This run uses the IHP SG13G2 PDK with a modified .lib file. The gates' delay, capacitance and power values were changed, so the results differ from those of the original IHP SG13G2. The other PDK files (.lef, .gds, wire RC) are unchanged.

--- src/rtl/dac_output_buffer.sv ---
// Elastic sample FIFO and paced DAC output register. Samples are buffered until a prefill
// level is reached, then one is emitted every RATE_DIV clocks; mid-scale is held otherwise.
// Define DAC_BUF_OFFSET_BINARY_EN to emit offset-binary words (mid-scale 16'h8000) instead of two's complement.
module dac_output_buffer #(
   parameter int ADDR_W        = 4,
   parameter int RATE_DIV      = 4,
   parameter int PREFILL_LEVEL = 8
) (
   input  logic              clk_in,
   input  logic              rst_n,
   input  logic              enable,
   input  logic [15:0]       sample_in,
   input  logic              sample_valid,
   input  logic              clear_flags,
   output logic [15:0]       dac_data,
   output logic              dac_strobe,
   output logic [ADDR_W:0]   fill_level,
   output logic              streaming,
   output logic              overflow,
   output logic              underflow
);

   // state     | meaning
   // S_IDLE    | disabled or just enabled; DAC at mid-scale
   // S_PREFILL | collecting samples until fill reaches PREFILL_LEVEL; DAC at mid-scale
   // S_STREAM  | popping one sample per pace tick into the DAC register

   localparam int DEPTH = 1 << ADDR_W;
   localparam int CNT_W = (RATE_DIV > 2) ? $clog2(RATE_DIV) : 1;
   localparam logic [CNT_W-1:0]  PACE_LAST = CNT_W'(RATE_DIV - 1);
   localparam logic [ADDR_W:0]   FULL_LVL  = (ADDR_W + 1)'(DEPTH);
   localparam logic [ADDR_W:0]   PRE_LVL   = (ADDR_W + 1)'(PREFILL_LEVEL);

`ifdef DAC_BUF_OFFSET_BINARY_EN
   localparam logic [15:0] MID = 16'h8000;
   function automatic logic [15:0] to_dac(input logic [15:0] s);
      return {~s[15], s[14:0]};
   endfunction
`else
   localparam logic [15:0] MID = 16'h0000;
   function automatic logic [15:0] to_dac(input logic [15:0] s);
      return s;
   endfunction
`endif

   typedef enum logic [1:0] {S_IDLE, S_PREFILL, S_STREAM} state_t;

   state_t              state, state_n;
   logic [CNT_W-1:0]    pace_cnt;
   logic [ADDR_W-1:0]   wr_ptr, rd_ptr;
   logic [15:0]         mem [DEPTH];
   logic                tick, full, empty, wr_en, ovf_set, pop, udf_set;

   assign tick    = enable & (pace_cnt == PACE_LAST);
   assign full    = (fill_level == FULL_LVL);
   assign empty   = (fill_level == '0);
   // full is judged on the pre-edge level, so a same-edge pop never frees a slot for a write
   assign wr_en   = sample_valid & enable & ~full;
   assign ovf_set = sample_valid & enable & full;

   always_ff @(posedge clk_in or negedge rst_n) begin
      if (!rst_n) begin
         pace_cnt <= '0;
      end else if (!enable || pace_cnt == PACE_LAST) begin
         pace_cnt <= '0;
      end else begin
         pace_cnt <= pace_cnt + CNT_W'(1);
      end
   end

   always_ff @(posedge clk_in or negedge rst_n) begin
      if (!rst_n) begin
         state <= S_IDLE;
      end else begin
         state <= state_n;
      end
   end

   always_comb begin
      state_n = state;
      if (!enable) begin
         state_n = S_IDLE;
      end else begin
         case (state)
            S_IDLE:    state_n = S_PREFILL;
            S_PREFILL: if (fill_level >= PRE_LVL) state_n = S_STREAM;
            S_STREAM:  if (tick && empty) state_n = S_PREFILL;
            default:   state_n = S_IDLE;
         endcase
      end
   end

   always_comb begin
      streaming = (state == S_STREAM);
      pop       = streaming & tick & ~empty;
      udf_set   = streaming & tick & empty;
   end

   always_ff @(posedge clk_in) begin
      if (wr_en) begin
         mem[wr_ptr] <= sample_in;
      end
   end

   always_ff @(posedge clk_in or negedge rst_n) begin
      if (!rst_n) begin
         wr_ptr     <= '0;
         rd_ptr     <= '0;
         fill_level <= '0;
      end else if (!enable) begin
         wr_ptr     <= '0;
         rd_ptr     <= '0;
         fill_level <= '0;
      end else begin
         if (wr_en) wr_ptr <= wr_ptr + ADDR_W'(1);
         if (pop)   rd_ptr <= rd_ptr + ADDR_W'(1);
         case ({wr_en, pop})
            2'b10:   fill_level <= fill_level + (ADDR_W + 1)'(1);
            2'b01:   fill_level <= fill_level - (ADDR_W + 1)'(1);
            default: fill_level <= fill_level;
         endcase
      end
   end

   // every tick strobes the DAC, so mid-scale words keep the sample rate continuous
   always_ff @(posedge clk_in or negedge rst_n) begin
      if (!rst_n) begin
         dac_data   <= MID;
         dac_strobe <= 1'b0;
      end else if (!enable) begin
         dac_data   <= MID;
         dac_strobe <= 1'b0;
      end else begin
         dac_strobe <= tick;
         if (pop) begin
            dac_data <= to_dac(mem[rd_ptr]);
         end else if (tick) begin
            dac_data <= MID;
         end
      end
   end

   always_ff @(posedge clk_in or negedge rst_n) begin
      if (!rst_n) begin
         overflow  <= 1'b0;
         underflow <= 1'b0;
      end else begin
         if (ovf_set)          overflow <= 1'b1;
         else if (clear_flags) overflow <= 1'b0;
         if (udf_set)          underflow <= 1'b1;
         else if (clear_flags) underflow <= 1'b0;
      end
   end

endmodule

--- config.mk ---
export PLATFORM = ihp-sg13g2
export DESIGN_NAME = dac_output_buffer
export DESIGN_NICKNAME = d
export VERILOG_FILES = /design/src/rtl/dac_output_buffer.sv
export SDC_FILE = /design/constraint.sdc
export NUM_CORES = 1
export LEC_CHECK = 0
export BUFFER_PORTS_ARGS = -buffer_cell sg13g2_buf_2
export CORE_UTILIZATION = 65
export DETAILED_ROUTE_END_ITERATION = 8
export HOLD_SLACK_MARGIN = 0.15
export LIB_FILES = /design/modified/sg13g2_stdcell_typ_1p20V_25C.lib
export PLACE_DENSITY = 0.9
export SLEW_MARGIN = 20
export SYNTH_ARGS = -nofsm -noshare
export SYNTH_HDL_FRONTEND = slang
export SYNTH_SLANG_ARGS = --single-unit
--- constraint.sdc ---
create_clock -name clk_in -period 5.2 [get_ports clk_in]
set_input_delay 0.26 -clock clk_in [delete_from_list [all_inputs] [get_ports clk_in]]
set_output_delay 0.26 -clock clk_in [all_outputs]
set_load 0.01 [all_outputs]
--- ihp-sg13g2_excerpts/config.mk ---
# Some lines of ihp-sg13g2/config.mk
# A value set with ?= is a default, which the design's own settings replace.
export DONT_USE_CELLS += \
sg13g2_lgcp_1 \
sg13g2_sighold \
sg13g2_slgcp_1 \
sg13g2_dfrbp_2
export IO_PLACER_V ?= Metal2
export IO_PLACER_H ?= Metal3
export CORE_MARGIN ?= 17.5
export PLACE_DENSITY ?= 0.65
export MIN_ROUTING_LAYER    ?= Metal2
export MAX_ROUTING_LAYER    ?= Metal5
--- ihp-sg13g2_excerpts/tech.lef ---
# Some lines of ihp-sg13g2/lef/sg13g2_tech.lef
LAYER Metal1
  TYPE ROUTING ;
  DIRECTION HORIZONTAL ;
  PITCH 0.42 ;
  WIDTH 0.16 ;
END Metal1
LAYER Metal2
  TYPE ROUTING ;
  DIRECTION VERTICAL ;
  PITCH 0.48 ;
  WIDTH 0.20 ;
END Metal2
LAYER Metal3
  TYPE ROUTING ;
  DIRECTION HORIZONTAL ;
  PITCH 0.42 ;
  WIDTH 0.20 ;
END Metal3
LAYER Metal4
  TYPE ROUTING ;
  DIRECTION VERTICAL ;
  PITCH 0.48 ;
  WIDTH 0.20 ;
END Metal4
LAYER Metal5
  TYPE ROUTING ;
  DIRECTION HORIZONTAL ;
  PITCH 0.42 ;
  WIDTH 0.20 ;
END Metal5
# Some lines of ihp-sg13g2/lef/sg13g2_stdcell.lef
SITE CoreSite
  CLASS CORE ;
  SIZE 0.48 BY 3.78 ;
END CoreSite
--- ihp-sg13g2_excerpts/setRC.tcl ---
# Some lines of ihp-sg13g2/setRC.tcl
# kohm/um and pF/um, for estimates until the routed wires are extracted.
set_layer_rc -layer Metal2 -resistance 2.53519E-03 -capacitance 1.69121E-04
set_layer_rc -layer Metal3 -resistance 1.54329E-03 -capacitance 1.82832E-04
set_layer_rc -layer Metal4 -resistance 6.31424E-04 -capacitance 1.66454E-04
set_layer_rc -layer Metal5 -resistance 6.84051E-04 -capacitance 8.57431E-05
set_wire_rc -signal -resistance 2.07259E-03 -capacitance 1.73072E-04
set_wire_rc -clock -resistance 2.48603E-03 -capacitance 1.44812E-04
--- ihp-sg13g2_excerpts/modified/cells.lib ---
/* modified .lib: these are not the original PDK's values */
/* Excerpt of the modified library that the flow read. It holds, for a selection of cell families,
   the type with the most instances after synthesis of the first run. Some cells of the worst setup
   path after synthesis of the first run are included. Some of that path's arcs have their delay
   table, with only the index points near the path's slews and loads. Where several tables fit an
   arc's edges, the slowest sets its delay; tables that set no delay on this path are left out. The
   other tables are samples, cut to their first index points. Other cells, attributes and tables are
   omitted. */
/* /design/modified/sg13g2_stdcell_typ_1p20V_25C.lib (modified) */
library (sg13g2_stdcell_typ_1p20V_25C) {
  delay_model : table_lookup;
  capacitive_load_unit (1,pf);
  leakage_power_unit : "1pW";
  time_unit : "1ns";
  voltage_unit : "1V";
  input_threshold_pct_fall : 50;
  input_threshold_pct_rise : 50;
  nom_voltage : 1.2;
  output_threshold_pct_fall : 50;
  output_threshold_pct_rise : 50;
  slew_lower_threshold_pct_fall : 20;
  slew_lower_threshold_pct_rise : 20;
  slew_upper_threshold_pct_fall : 80;
  slew_upper_threshold_pct_rise : 80;
  power_lut_template (POWER_7x7ds1) {
    variable_1 : input_transition_time;
    variable_2 : total_output_net_capacitance;
  }
  lu_table_template (TIMING_DELAY_7x7ds1) {
    variable_1 : input_net_transition;
    variable_2 : total_output_net_capacitance;
  }
  power_lut_template (passive_POWER_7x1ds1) {
    variable_1 : input_transition_time;
  }
  cell (sg13g2_a22oi_1) {
    area : 10.8486;
    cell_leakage_power : 280.507;
    pin (Y) {
      direction : "output";
      function : "!((A1*A2)+(B1*B2))";
      max_capacitance : 0.3;
      timing () {
        related_pin : "A1";
        timing_sense : negative_unate;
        timing_type : combinational;
        cell_rise (TIMING_DELAY_7x7ds1) {
          index_1 ("0.0186, 0.0966, 0.174");
          index_2 ("0.001, 0.0234, 0.039");
          values ( \
            "0.0794907, 0.272758, 0.405339", \
            "0.120581, 0.321718, 0.454847", \
            "0.145016, 0.362471, 0.496791" \
          );
        }
      }
    }
    pin (A1) {
      direction : "input";
      capacitance : 0.00366226;
    }
    pin (A2) {
      direction : "input";
      capacitance : 0.00365291;
    }
    pin (B1) {
      direction : "input";
      capacitance : 0.00358469;
    }
    pin (B2) {
      direction : "input";
      capacitance : 0.00355816;
    }
  }
  cell (sg13g2_and2_1) {
    area : 9.072;
    cell_leakage_power : 152.747;
    pin (X) {
      direction : "output";
      function : "(A*B)";
      max_capacitance : 0.3;
    }
    pin (A) {
      direction : "input";
      capacitance : 0.00294937;
    }
    pin (B) {
      direction : "input";
      capacitance : 0.0029419;
    }
  }
  cell (sg13g2_and2_2) {
    area : 10.8864;
    pin (X) {
      direction : "output";
      function : "(A*B)";
      max_capacitance : 0.6;
      timing () {
        related_pin : "B";
        timing_sense : positive_unate;
        timing_type : combinational;
        cell_rise (TIMING_DELAY_7x7ds1) {
          index_1 ("0.3294, 0.6408");
          index_2 ("0.001, 0.0468");
          values ( \
            "0.334194, 0.488732", \
            "0.43334, 0.601781" \
          );
        }
      }
    }
    pin (A) {
      direction : "input";
      capacitance : 0.00294482;
    }
    pin (B) {
      direction : "input";
      capacitance : 0.00296174;
    }
  }
  cell (sg13g2_buf_1) {
    area : 7.2576;
    cell_leakage_power : 201.88;
    pin (X) {
      direction : "output";
      function : "A";
      max_capacitance : 0.3;
      internal_power () {
        related_pin : "A";
        rise_power (POWER_7x7ds1) {
          index_1 ("0.0186, 0.0966, 0.174");
          index_2 ("0.001, 0.0234");
          values ( \
            "0.00520012, 0.00557322", \
            "0.00495318, 0.00525899", \
            "0.00498775, 0.00521209" \
          );
        }
      }
    }
    pin (A) {
      direction : "input";
      capacitance : 0.00192388;
    }
  }
  cell (sg13g2_buf_8) {
    area : 23.5872;
    pin (X) {
      direction : "output";
      function : "A";
      max_capacitance : 2.4;
      timing () {
        related_pin : "A";
        timing_sense : positive_unate;
        timing_type : combinational;
        cell_rise (TIMING_DELAY_7x7ds1) {
          index_1 ("0.0186, 0.0966");
          index_2 ("0.001, 0.1872");
          values ( \
            "0.0983319, 0.226531", \
            "0.164874, 0.295143" \
          );
        }
      }
    }
    pin (A) {
      direction : "input";
      capacitance : 0.00728091;
    }
  }
  cell (sg13g2_dfrbpq_1) {
    area : 48.9888;
    cell_leakage_power : 1066.98;
    pin (Q) {
      direction : "output";
      function : "IQ";
      max_capacitance : 0.3;
      timing () {
        related_pin : "CLK";
        timing_sense : non_unate;
        timing_type : rising_edge;
        cell_fall (TIMING_DELAY_7x7ds1) {
          index_1 ("0.0186, 0.0966, 0.174");
          index_2 ("0.001, 0.0234, 0.039");
          values ( \
            "0.217542, 0.294856, 0.343661", \
            "0.270571, 0.348063, 0.39706", \
            "0.30622, 0.383671, 0.432615" \
          );
        }
      }
    }
    pin (CLK) {
      direction : "input";
      capacitance : 0.00238192;
      internal_power () {
        rise_power (passive_POWER_7x1ds1) {
          index_1 ("0.0186, 0.0966, 0.174");
          values ( \
            "0.0131457, 0.012686, 0.0127174" \
          );
        }
      }
    }
    pin (D) {
      direction : "input";
      capacitance : 0.00122087;
    }
    pin (RESET_B) {
      direction : "input";
      capacitance : 0.00437453;
    }
    ff (IQ,IQN) {
      clear : "RESET_B'";
      clocked_on : "CLK";
      next_state : "D";
    }
  }
  cell (sg13g2_inv_1) {
    area : 5.4432;
    cell_leakage_power : 87.5744;
    pin (Y) {
      direction : "output";
      function : "!(A)";
      max_capacitance : 0.3;
      timing () {
        related_pin : "A";
        timing_sense : negative_unate;
        timing_type : combinational;
        cell_rise (TIMING_DELAY_7x7ds1) {
          index_1 ("0.0186, 0.0966");
          index_2 ("0.001, 0.0234, 0.039");
          values ( \
            "0.0331092, 0.136684, 0.206301", \
            "0.0641318, 0.20508, 0.277471" \
          );
        }
      }
    }
    pin (A) {
      direction : "input";
      capacitance : 0.00240866;
    }
  }
  cell (sg13g2_mux2_1) {
    area : 18.144;
    cell_leakage_power : 445.874;
    pin (X) {
      direction : "output";
      function : "(!S*A0)+(S*A1)";
      max_capacitance : 0.3;
      internal_power () {
        related_pin : "S";
        rise_power (POWER_7x7ds1) {
          index_1 ("0.0186, 0.0966, 0.174");
          index_2 ("0.001, 0.0234");
          values ( \
            "0.00789679, 0.00822791", \
            "0.00781732, 0.00813166", \
            "0.00779018, 0.00804292" \
          );
        }
      }
    }
    pin (A0) {
      direction : "input";
      capacitance : 0.00339227;
    }
    pin (A1) {
      direction : "input";
      capacitance : 0.00351922;
    }
    pin (S) {
      direction : "input";
      capacitance : 0.00616138;
    }
  }
  cell (sg13g2_mux2_2) {
    area : 19.9584;
    pin (X) {
      direction : "output";
      function : "(!S*A0)+(S*A1)";
      max_capacitance : 0.6;
      timing () {
        related_pin : "S";
        timing_sense : negative_unate;
        timing_type : combinational;
        when : "(A0 * !A1)";
        cell_fall (TIMING_DELAY_7x7ds1) {
          index_1 ("0.0186, 0.0966");
          index_2 ("0.001, 0.0468");
          values ( \
            "0.187153, 0.279108", \
            "0.226181, 0.318431" \
          );
        }
      }
    }
    pin (A0) {
      direction : "input";
      capacitance : 0.00338194;
    }
    pin (A1) {
      direction : "input";
      capacitance : 0.00350783;
    }
    pin (S) {
      direction : "input";
      capacitance : 0.00615146;
    }
  }
  cell (sg13g2_nand2_1) {
    area : 7.2576;
    cell_leakage_power : 172.241;
    pin (Y) {
      direction : "output";
      function : "!(A*B)";
      max_capacitance : 0.3;
    }
    pin (A) {
      direction : "input";
      capacitance : 0.00259734;
    }
    pin (B) {
      direction : "input";
      capacitance : 0.00268031;
    }
  }
  cell (sg13g2_nand3_1) {
    area : 9.072;
    pin (Y) {
      direction : "output";
      function : "!(A*B*C)";
      max_capacitance : 0.3;
      timing () {
        related_pin : "C";
        timing_sense : negative_unate;
        timing_type : combinational;
        cell_rise (TIMING_DELAY_7x7ds1) {
          index_1 ("0.0186, 0.0966");
          index_2 ("0.001, 0.0234");
          values ( \
            "0.0505324, 0.15439", \
            "0.0994233, 0.224743" \
          );
        }
      }
    }
    pin (A) {
      direction : "input";
      capacitance : 0.00259179;
    }
    pin (B) {
      direction : "input";
      capacitance : 0.00270854;
    }
    pin (C) {
      direction : "input";
      capacitance : 0.00268125;
    }
  }
  cell (sg13g2_nor2_1) {
    area : 7.2576;
    cell_leakage_power : 103.654;
    pin (Y) {
      direction : "output";
      function : "!(A+B)";
      max_capacitance : 0.3;
    }
    pin (A) {
      direction : "input";
      capacitance : 0.00282783;
    }
    pin (B) {
      direction : "input";
      capacitance : 0.00271473;
    }
  }
  cell (sg13g2_nor4_2) {
    area : 21.7728;
    pin (Y) {
      direction : "output";
      function : "!(A+B+C+D)";
      max_capacitance : 0.6;
      timing () {
        related_pin : "B";
        timing_sense : negative_unate;
        timing_type : combinational;
        cell_rise (TIMING_DELAY_7x7ds1) {
          index_1 ("0.0186, 0.0966, 0.174");
          index_2 ("0.001, 0.0468, 0.078");
          values ( \
            "0.151091, 0.541317, 0.803327", \
            "0.187116, 0.579229, 0.841763", \
            "0.210563, 0.609382, 0.872471" \
          );
        }
      }
    }
    pin (A) {
      direction : "input";
      capacitance : 0.00535576;
    }
    pin (B) {
      direction : "input";
      capacitance : 0.00531696;
    }
    pin (C) {
      direction : "input";
      capacitance : 0.00527502;
    }
    pin (D) {
      direction : "input";
      capacitance : 0.00514659;
    }
  }
  cell (sg13g2_o21ai_1) {
    area : 9.072;
    cell_leakage_power : 265.944;
    pin (Y) {
      direction : "output";
      function : "!((A1+A2)*B1)";
      max_capacitance : 0.3;
      timing () {
        related_pin : "A1";
        timing_sense : negative_unate;
        timing_type : combinational;
        cell_rise (TIMING_DELAY_7x7ds1) {
          index_1 ("0.0186, 0.0966");
          index_2 ("0.001, 0.0234");
          values ( \
            "0.110957, 0.371221", \
            "0.158278, 0.425013" \
          );
        }
      }
    }
    pin (A1) {
      direction : "input";
      capacitance : 0.00293325;
    }
    pin (A2) {
      direction : "input";
      capacitance : 0.00290632;
    }
    pin (B1) {
      direction : "input";
      capacitance : 0.00279238;
    }
  }
  cell (sg13g2_or2_1) {
    area : 9.072;
    cell_leakage_power : 139.023;
    pin (X) {
      direction : "output";
      function : "(A+B)";
      max_capacitance : 0.3;
      timing () {
        related_pin : "A";
        timing_sense : positive_unate;
        timing_type : combinational;
        cell_rise (TIMING_DELAY_7x7ds1) {
          index_1 ("0.0186, 0.0966");
          index_2 ("0.001, 0.0234, 0.039");
          values ( \
            "0.0665127, 0.144362, 0.195613", \
            "0.110366, 0.188833, 0.240147" \
          );
        }
      }
    }
    pin (A) {
      direction : "input";
      capacitance : 0.00274031;
    }
    pin (B) {
      direction : "input";
      capacitance : 0.0025498;
    }
  }
  cell (sg13g2_tiehi) {
    area : 7.2576;
    cell_leakage_power : 72.5826;
    pin (L_HI) {
      direction : "output";
      function : "1";
    }
  }
  cell (sg13g2_xnor2_1) {
    area : 14.5152;
    cell_leakage_power : 270.726;
    pin (Y) {
      direction : "output";
      function : "!(A^B)";
      max_capacitance : 0.3;
      timing () {
        related_pin : "A";
        timing_sense : non_unate;
        timing_type : combinational;
        cell_rise (TIMING_DELAY_7x7ds1) {
          index_1 ("0.0186, 0.0966");
          index_2 ("0.001, 0.0234, 0.039");
          values ( \
            "0.0805062, 0.275894, 0.408994", \
            "0.121268, 0.323503, 0.457141" \
          );
        }
      }
    }
    pin (A) {
      direction : "input";
      capacitance : 0.00494718;
    }
    pin (B) {
      direction : "input";
      capacitance : 0.00447771;
    }
  }
}
# results with the modified .lib
**The excerpt's cells in the synthesized netlist of the first run**

Cells by type:

| library cell | count | area (um^2) |
|---|---|---|
| dfrbpq_1 | 292 | 14304.7 |
| mux2_1 | 241 | 4372.7 |
| buf_1 | 28 | 203.2 |
| inv_1 | 23 | 125.2 |
| buf_8 | 22 | 518.9 |
| nand2_1 | 21 | 152.4 |
| nor2_1 | 19 | 137.9 |
| mux2_2 | 17 | 339.3 |
| a22oi_1 | 16 | 173.6 |
| o21ai_1 | 10 | 90.7 |
| nand3_1 | 9 | 81.6 |
| xnor2_1 | 6 | 87.1 |
| nor4_2 | 3 | 65.3 |
| and2_1 | 3 | 27.2 |
| or2_1 | 2 | 18.1 |
| and2_2 | 1 | 10.9 |
| tiehi | 1 | 7.3 |
| types not in the excerpt (19) | 172 | 4510.6 |
| all cells | 886 | 25226.8 |

**Worst setup path after synthesis of the first run, arc by arc**

OpenSTA, ideal clock, no wires.

- Path type: register to register
- Clock arrival at the launching flip-flop: 0.0000 ns

Arcs:

| library cell | arc | transitions | slew at the input (ns) | output load (pF) | cell delay (ns) | arrival at the output (ns) |
|---|---|---|---|---|---|---|
| dfrbpq_1 | CLK->Q | rise->fall | 0.0000 | 0.0172 | 0.2606 | 0.2606 |
| buf_8 | A->X | fall->fall | 0.0858 | 0.0266 | 0.1833 | 0.4440 |
| nor4_2 | B->Y | fall->rise | 0.0487 | 0.0217 | 0.3418 | 0.7858 |
| and2_2 | B->X | rise->rise | 0.3455 | 0.0159 | 0.3898 | 1.1756 |
| nor4_2 | C->Y | rise->fall | 0.1072 | 0.0103 | 0.1044 | 1.2801 |
| nand3_1 | C->Y | fall->rise | 0.0752 | 0.0074 | 0.1201 | 1.4002 |
| buf_8 | A->X | rise->rise | 0.0960 | 0.0520 | 0.2000 | 1.6002 |
| buf_16 | A->X | rise->rise | 0.0739 | 0.0621 | 0.1670 | 1.7672 |
| mux2_2 | S->X | rise->fall | 0.0557 | 0.0012 | 0.2062 | 1.9734 |

- Arrival: 1.9734 ns
- Data required time: 5.0204 ns
- Setup slack: 3.0471 ns

# results with the modified .lib
==> out/qor.txt, run 1 <==
Syn Inst Count - 886
Post-DP HPWL - 30.31 mm
Via density - 6.282
Post-CTS Setup Bufs - 0
period utilisation layout - 65.85%
initial core utilization - 66.66%
Synth area leaders - dfrbpq_1, mux2_1, mux4_1, buf_8, buf_16
sequential-to-total area share from yosys stat - 56.70%
CTS Buf Count - 46
Reg clk slew, reported paths - 0.05 ns
fin util - 76.27%
fin area - 0.02887 mm²
vias in the first global route - 8,646
Die Area - 0.05383 mm²
first-pass GRT wire length - 65.02 mm
Worst R2R Path Depth - 6
pins over their fanout limit - 0
P&R area growth vs syn - 14.42%
# setup viols final - 0
hold path cells - 4
largest net degree at the start of global routing - 9
Yosys warning count - 1
root buffer cell - buf_8
Fmax - 0.2920 GHz
Core Footprint - 0.03785 mm²
WS Path Type - input pin to register
worst slew pin tran - 1.064 ns
Slew Viols, Final - 0
row count - 51
area share of the largest cell type after synthesis - 56.70%
final routed DRC violation total - 0
CTS tree - built
startpoint types - input pin
Cell Area, Synth - 0.02523 mm²
FF+latch area - 0.01430 mm²
Fin Setup TNS - 0 ns
Die W - 232.0 µm
Power Density - 204.6 mW/mm²
slew margin rel. - 57.55%
Total GRT Usage - 10.42%
Well Taps - 0
post-synth top area cell - dfrbpq_1
number of distinct library cells after synthesis - 36
Sink Count - 292
num ports - 46
Detail Route Antenna Nets - 0
total grt overflow - 0
max cap viols - 0
Final #Nets - 1,280
initial antenna violation count - 0
CTS HTree Levels - 3
RSZ-0062 raised after global routing - no
Tmin final - 3.424 ns
Syn Area/Cell - 28.47 µm²
# resized after CTS - 0
ys flop type - dfrbpq_1
# hold bufs at CTS - 19
diode count - 0
Pre-antenna DRT Iters - 5
multi-input logic area - 0.009034 mm²
CP max FO - 7
initial DRC count - 469
FILL cells - 1,310
placed inst area - 0.02652 mm²
WP data required - 5.59 ns
Final Hold Viols - 0
Arr. time, crit path - 3.81 ns
count of state elements after synthesis - 292
Leak Pwr - 1227 nW
DIE HEIGHT - 232.0 µm
share of layout cells above drive strength 1 - 9.675%
clock latency on the worst-skew pair - 0.58 ns
kind of end point of the critical path - register
status - complete, no violations
via count - 7,922
port bufs - 45
clk_skew - 0.01997 ns
Hold Crit Class - input pin to register
placer congestion estimate - 0.4647
peak supply drop - 4.676 mV
final wirelength - 42.58 mm
Longest Clk Path Bufs - 3
WL per Instance - 33.77 µm
==> state kept, by name, indices dropped and copies added, names as in the netlist, 2 cells and up <==
name / count
dac_data: 16
pace_cnt: 2
state: 2
wr_ptr: 4
rd_ptr: 4
fill_level: 5
mem: 256
==> cells in the mapped netlist (all sizes together), types with 3 or more instances <==
cell type	instances
nor2	19
nor4	4
a21oi	10
inv	23
mux4	80
nor2b	4
a22oi	16
xnor2	6
nand2b	6
mux2	258
nand4	3
buf	92
dfrbpq	292
o21ai	10
nand2	22
and2	4
nor3	7
nand3	9
dlygate4sd2	10
and4	3
==> cell type report <==
class,count,area share [%]
clock buffers,49,7.021
flip-flops and latches,292,49.56
repair buffers,172,5.217
inverters,23,0.4337
multi-input cells,468,31.30
clock inverters,1,0.03771
tie cells,256,6.437
==> path summary, 6_finish.rpt <==
kind,startpoint,endpoint,slack [ns]
max,enable,mem[15][3],1.78
min,sample_valid,fill_level[1],0.26
max reg2reg,fill_level[1],mem[13][14],2.04
min reg2reg,mem[9][1],mem[9][1],0.44
max in group asynchronous,rst_n,dac_data[13],3.21
min in group asynchronous,rst_n,fill_level[2],0.68
==> stage by stage <==
stage               power (mW)  cells  setup WS [ns]  hold slack (ns)
global route             6.023   1261          1.634           0.2501
floorplan                4.175   1141          3.047           0.3917
CTS                      5.907   1261          1.832           0.2265
detailed placement       4.243   1192          1.894           0.4161
finish                   5.905   1261          1.776           0.2558
global placement         4.227   1192          1.991           0.4196
==> logic make-up (layout without fill, tap and decap cells) <==
logic type | count (synthesis) | count (layout) | synth area share, %
buffers and inverters | 125 | 245 | 7.458
muxes | 338 | 338 | 30.76
and+or+nand+nor | 84 | 84 | 3.042
other | 1 | 256 | 0.02877
DFF | 292 | 292 | 56.70
xor gates and xnor gates | 8 | 8 | 0.4603
AOI/OAI and AO/OA | 38 | 38 | 1.544
==> placed cells by master (no fill, tap or decap), types with 19 or more instances in the layout <==
cell / count
nor2_1: 19
buf_1: 106
dfrbpq_1: 292
buf_2: 47
inv_1: 23
tiehi: 256
buf_16: 40
dlygate4sd3_1: 19
mux2_1: 241
mux4_1: 80
nand2_1: 21
==> layer usage <==
layer,global-route usage (%),wire [µm]
Metal5,0,16
Metal4,0.3315,1157
Metal3,15.69,18130
Metal2,26.90,23270
==> critical path, cell delays in order <==
cell,delay [ns]
dlygate4sd3_1,0.60
buf_2,0.20
buf_1,0.27
nand4_1,0.25
a21oi_2,0.31
nand3_1,1.00
buf_1,0.66
mux2_1,0.26
==> where the power goes <==
part,switching (mW),internal [mW]
Combinational,0.126,0.174
Clock,0.571,1.12
Sequential,0.0662,3.84
Total,0.764,5.14
No activity file was read; power rests on OpenSTA's default activity.
==> run 2, diff against run 1 <==
Settings changed: CORE_UTILIZATION 65 to 55, PLACE_DENSITY 0.9 to 0.81.
Clock period 5.2 ns to 3.1 ns, I/O delays scaled along.
# results with the modified .lib
==> run 2 against run 1 <==
Against the previous run:
- die area up 15%
- power increased by 68%
- sequential share of layout area shrank 0.30 points
- global-route usage fell by 1.5 points
- sequential cell count unchanged
- register-to-register slack got worse by 1.7 ns
- worst hold slack got worse by 0.074 ns
- via count decreased by 2.3%
- design area is 0.62% higher
- cell count grew 1.9%
==> out/qor.txt, run 2 (same netlist as run 1, synthesis figures left out) <==
status - complete, no violations
Worst R2R Path Depth - 6 (unchanged)
Well Taps - 0 (unchanged)
CTS HTree Levels - 3 (unchanged)
clk_skew - 0.02132 ns (+0.001356 ns)
WP data required - 3.51 ns (-2.08 ns)
initial DRC count - 347 (-26%)
via count - 7,743 (-2.3%)
RSZ-0062 raised after global routing - no
hold path start - sample_in[14]
Die Area - 0.06209 mm² (+15%)
Cells after DPL - 1,215 (+1.9%)
Power Density - 340.9 mW/mm² (+67%)
placer congestion estimate - 0.4539 (-2.3%)
Via density - 6.026 (-4.1%)
worst slew pin tran - 0.8084 ns (-0.2560 ns)
WS Path Type - register to register
FF-to-FF Start - fill_level[1]
pins over their fanout limit - 0 (unchanged)
Design Power - 9.902 mW (+68%)
most common cell after layout, fill and taps aside - dfrbpq_1
total grt overflow - 0 (unchanged)
CTS Buf Count - 46 (unchanged)
Pre-antenna DRT Iters - 4 (-1)
Fin Hold WS - 0.1815 ns (-0.07425 ns)
num ports - 46 (unchanged)
Final Hold Viols - 0 (unchanged)
initial core utilization - 55.79% (-11 points)
Core Footprint - 0.04521 mm² (+19%)
Longest Clk Path Bufs - 3 (unchanged)
DIE HEIGHT - 249.2 µm (+7.4%)
CTS tree - built
initial antenna violation count - 0 (unchanged)
# setup viols final - 0 (unchanged)
Reg clk slew, reported paths - 0.05 ns (about the same)
Die W - 249.2 µm (+7.4%)
slew margin rel. - 67.76% (+10 points)
commonest cells after routing, fill and taps aside - dfrbpq_1, tiehi, mux2_1
Routed Metal4 length - 478 µm (-59%)
root buffer cell - buf_8
FILL cells - 1,992 (+52%)
Leak Pwr - 1761 nW (+44%)
max cap viols - 0 (unchanged)
Fin Setup TNS - 0 ns (unchanged)
Detail Route Antenna Nets - 0 (unchanged)
vias in the first global route - 8,553 (-1.1%)
CP max FO - 8 (+1)
Post-Layout Cell Count - 1,285 (+1.9%)
Metal2 wire length - 21.96 mm (-5.6%)
Total GRT Usage - 8.877% (-1.5 points)
clock latency on the worst-skew pair - 0.59 ns (about the same)
FF-to-FF End - mem[6][0]
CP max stage delay - 0.77 ns (-0.23 ns)
hold path cells - 3 (-1)
final wirelength - 41.46 mm (-2.6%)
startpoint types - register
row count - 56 (+9.8%)
port bufs - 45 (unchanged)
final routed DRC violation total - 0 (unchanged)
share of layout cells above drive strength 1 - 11.21% (+1.5 points)
WL per Instance - 32.26 µm (-4.5%)
P&R area growth vs syn - 15.13%
kind of end point of the critical path - register
Sink Count - 292 (unchanged)
r2r setup slk - 0.33 ns (-1.71 ns)
Slew Viols, Final - 0 (unchanged)
Arr. time, crit path - 3.18 ns (-0.63 ns)
Metal3 wire length - 19.01 mm (+4.9%)
CP max stage cell - nand2_1
crit-path cells - nor4_2, and2_2, nor3_2, nand2_1, buf_2, mux2_1
CP Buf/Inv Count - 1 (-3)
Tmin final - 2.771 ns
Biggest register - mem
peak supply drop - 2.881 mV (-38%)
Post-DP HPWL - 30.68 mm (+1.2%)
largest net degree at the start of global routing - 9 (unchanged)
Final #Nets - 1,304 (+1.9%)
diode count - 0 (unchanged)
first-pass GRT wire length - 63.42 mm (-2.5%)
WHS Endpoint - mem[7][14]
Largest register FFs - 256 (unchanged)
Fmax - 0.3609 GHz
leading registers by flop count - mem x256, dac_data x16, fill_level x5
period utilisation layout - 89.38%
Largest delay share family, worst path - simple AND/OR/NAND/NOR gates
Hold Crit Class - input pin to register
==> run 2: final cells by class <==
type / instances / area (µm²) / area share (%)
inverters: 23 / 125.2 / 0.4311
clock inverters: 1 / 10.89 / 0.03748
tie cells: 256 / 1858 / 6.397
clock buffers: 49 / 2027 / 6.978
flip-flops and latches: 292 / 14300 / 49.25
repair buffers: 196 / 1684 / 5.797
multi-input cells: 468 / 9034 / 31.10
==> run 2: worst min-delay path, stage by stage <==
cell,delay (ns)
buf_2,0.10
buf_1,0.27
mux2_1,0.20
==> run 2: per-layer routing <==
layer | global-route usage [%] | vias to the layer above | part of all wire [%]
Metal5 | 0 | - | 0
Metal4 | 0.02806 | 0 | 1.2
Metal3 | 14.74 | 90 | 46
Metal2 | 21.37 | 3575 | 53
Metal1 | - | 4078 | -
==> run 2: repair_timing <==
item                                    in CTS  in global routing
resized for setup                            0                  0
hold endpoints to repair                    45                  0
setup buffers                                0                  5
hold buffers                                15                  0
endpoints found under the setup margin       0                 12
==> run 2: per-stage QoR <==
step                setup WS (ns)  utilization [%]  instance area [µm²]
floorplan                  0.9471                -                27080
global placement           0.1977            59.10                26720
detailed placement        0.09434            59.10                26720
CTS                       0.05056            64.15                29010
global route               0.2244            64.23                29040
finish                     0.3293            64.23                29040
==> run 2: worst max-delay path by stage <==
stage	from	endpoint	slack (ns)	depth (start not counted)
5_1_grt	sample_valid	mem[7][13]	0.22	8
3_3_place_gp	fill_level[1]	mem[14][9]	0.20	6
2_1_floorplan	fill_level[1]	mem[13][10]	0.95	8
4_1_cts	fill_level[1]	mem[14][12]	0.05	6
3_5_place_dp	fill_level[1]	mem[14][12]	0.09	6
6_report	fill_level[1]	mem[6][0]	0.33	6
==> run 2: where the power goes <==
| part | internal [mW] | switching, mW | total [mW] |
|---|---|---|---|
| Combinational | 0.289 | 0.204 | 0.494 |
| Sequential | 6.45 | 0.104 | 6.55 |
| Clock | 1.88 | 0.973 | 2.86 |
==> run 3, diff against run 2 <==
Settings changed: CORE_ASPECT_RATIO set to 2.
# results with the modified .lib
==> run 3 against run 2 <==
Against the previous run:
- sequential cell count unchanged
- clock power is 8.0% higher
- utilization is 0.70 points higher
- largest power group unchanged
==> out/qor.txt, run 3 (same netlist as run 1, synthesis figures left out) <==
most used routing layer - Metal2
Longest Clk Path Bufs - 3 (unchanged)
kind of end point of the critical path - register
CTS tree - built
via count - 8,101 (+4.6%)
Leak Pwr - 1740 nW (-1.2%)
Pre-antenna DRT Iters - 5 (+1)
WL per Instance - 34.70 µm (+7.6%)
# setup viols final - 0 (unchanged)
FILL cells - 1,977 (-0.75%)
Largest delay share family, worst path - buffers and inverters
total grt overflow - 0 (unchanged)
max cap viols - 0 (unchanged)
CP max stage delay - 0.61 ns (-0.16 ns)
diode count - 0 (unchanged)
Well Taps - 0 (unchanged)
CP max stage cell - dlygate4sd3_1
P&R area growth vs syn - 15.85%
final worst setup slack - 0.2693 ns (-0.05996 ns)
Largest register FFs - 256 (unchanged)
most common cell after layout, fill and taps aside - dfrbpq_1
Core Footprint - 0.04501 mm² (-0.46%)
fin area - 0.02923 mm² (+0.63%)
Reg clk slew, reported paths - 0.04 ns (about the same)
period utilisation layout - 91.31% (+1.9 points)
Internal - 8.824 mW (+2.4%)
Arr. time, crit path - 3.15 ns (-0.03 ns)
CTS Buf Count - 46 (unchanged)
Hold Crit Class - input pin to register
clk_skew - 0.009757 ns (-0.01157 ns)
initial core utilization - 56.05% (+0.26 points)
largest net degree at the start of global routing - 9 (unchanged)
clock power share - 30.4% (+1.5 points)
final routed DRC violation total - 0 (unchanged)
dpl ws - 0.3511 ns (+0.2567 ns)
CP most frequent cell - buf_1
Metal2 wire length - 26.39 mm (+20%)
initial antenna violation count - 0 (unchanged)
Tmin final - 2.831 ns (+0.05996 ns)
startpoint types - input pin
commonest cells after routing, fill and taps aside - dfrbpq_1, tiehi, mux2_1
WP data required - 3.42 ns (-0.09 ns)
CP max FO - 8 (unchanged)
row count - 79 (+41%)
Die Area - 0.06299 mm² (+1.5%)
Via density - 6.329 (+5.0%)
Power Density - 347.4 mW/mm² (+1.9%)
Fin Setup TNS - 0 ns (unchanged)
Metal2 Use GR - 26.61% (+5.2 points)
Final Hold Viols - 0 (unchanged)
sequential share of power - 64.6% (-1.6 points)
clock latency on the worst-skew pair - 0.50 ns (-0.09 ns)
final wirelength - 44.42 mm (+7.2%)
first-pass GRT wire length - 66.36 mm (+4.6%)
leading registers by flop count - mem x256, dac_data x16, fill_level x5
Sink Count - 292 (unchanged)
root buffer cell - buf_16
worst slew pin tran - 0.9469 ns (+0.1385 ns)
RSZ-0062 raised after global routing - no
Slew Viols, Final - 0 (unchanged)
CTS HTree Levels - 3 (unchanged)
num ports - 46 (unchanged)
grt Metal3 use - 12.59% (-2.1 points)
placed inst area - 0.02668 mm² (-0.16%)
status - complete, no violations
Post-Layout Cell Count - 1,280 (-0.39%)
Sw Share - 13.09% (+0.16 points)
vias in the first global route - 8,483 (-0.82%)
Detail Route Antenna Nets - 0 (unchanged)
Post-CTS Setup Bufs - 0 (unchanged)
GR Layer Usage Metal4 - 0.1799% (+0.15 points)
combinational power share - 4.9% (about the same)
placer congestion estimate - 0.4678 (+3.1%)
initial DRC count - 489 (+41%)
Die W - 186.4 µm (-25%)
Final #Nets - 1,299 (-0.38%)
slew margin rel. - 62.24% (-5.5 points)
Total GRT Usage - 9.512% (+0.63 points)
WS Path Type - input pin to register
sw power - 1.329 mW (+3.8%)
Metal3 wire length - 16.70 mm (-12%)
Fmax - 0.3533 GHz (-2.1%)
Routed Metal4 length - 1.309 mm (+170%)
CP Buf/Inv Count - 5 (+4)
port bufs - 45 (unchanged)
share of layout cells above drive strength 1 - 10.70% (-0.50 points)
Post-DP HPWL - 32.66 mm (+6.4%)
crit-path cells - dlygate4sd3_1, buf_2, buf_1, and3_1, nand2_1, nor2_1, buf_1, a22oi_1, inv_1
Cells after DPL - 1,211 (-0.33%)
Biggest register - mem
peak supply drop - 3.197 mV (+11%)
pins over their fanout limit - 0 (unchanged)
DIE HEIGHT - 337.9 µm (+36%)
Fin Hold WS - 0.2823 ns (+0.1008 ns)
==> run 3: changes by cell type in the layout (fill, tap and decap cells not counted), sizes merged <==
cell / before / now
dlygate4sd3: 15 / 19
buf: 230 / 221
==> run 3: worst paths after layout <==
path / startpoint / endpoint / slack (ns) / cells after the start
max in group asynchronous: rst_n / dac_data[7] / 1.22 / 4
min reg2reg: pace_cnt[0] / pace_cnt[0] / 0.43 / 1
max reg2reg: fill_level[1] / mem[14][9] / 0.30 / 6
max: enable / dac_data[1] / 0.27 / 9
min in group asynchronous: rst_n / dac_strobe / 0.69 / 2
min: sample_valid / wr_ptr[2] / 0.28 / 5
==> run 3: worst reg2reg max path: stages, from the launching register on <==
cell	delay, ns
dfrbpq_1	0.40
nor4_2	0.15
and2_2	0.26
nor3_2	0.20
nand3_1	0.86
buf_2	0.55
mux2_1	0.21
==> run 3: per-stage QoR <==
step / power [mW] / util (%)
3_5_place_dp: 7.118 / 59.28
2_1_floorplan: 7.003 / -
5_1_grt: 10.34 / 64.94
4_1_cts: 10.16 / 64.93
6_report: 10.15 / 64.94
3_3_place_gp: 7.102 / 59.28
==> run 3: layer usage <==
| metal | share of wire (%) | up-vias |
|---|---|---|
| Metal1 | - | 4080 |
| Metal2 | 59 | 3852 |
| Metal3 | 38 | 167 |
| Metal4 | 2.9 | 2 |
| Metal5 | 0.047 | - |
==> run 3: timing repair <==
| action | in CTS | in global routing |
|---|---|---|
| endpoints found under the setup margin | 0 | 1 |
| hold endpoints to repair | 52 | 0 |
| gates resized for setup | 0 | 1 |
| hold buffers | 19 | 0 |
==> run 3: final cells by class <==
type                    instances  area, µm²  share of cell area (%)
clock buffers                  49       2223                   7.605
clock inverters                 1      10.89                 0.03725
inverters                      23      125.2                  0.4284
multi-input cells             468       9034                   30.91
flip-flops and latches        292      14300                   48.94
tie cells                     256       1858                   6.357
repair buffers                191       1671                   5.718
==> run 3: power groups by stage <==
stage	clock [mW]	combinational [mW]	sequential [mW]
after global routing	3.22	0.544	6.58
after floorplan	0	0.398	6.61
after global placement	0	0.465	6.64
after detailed placement	0	0.474	6.64
final	3.09	0.502	6.56
after CTS	3.10	0.494	6.56
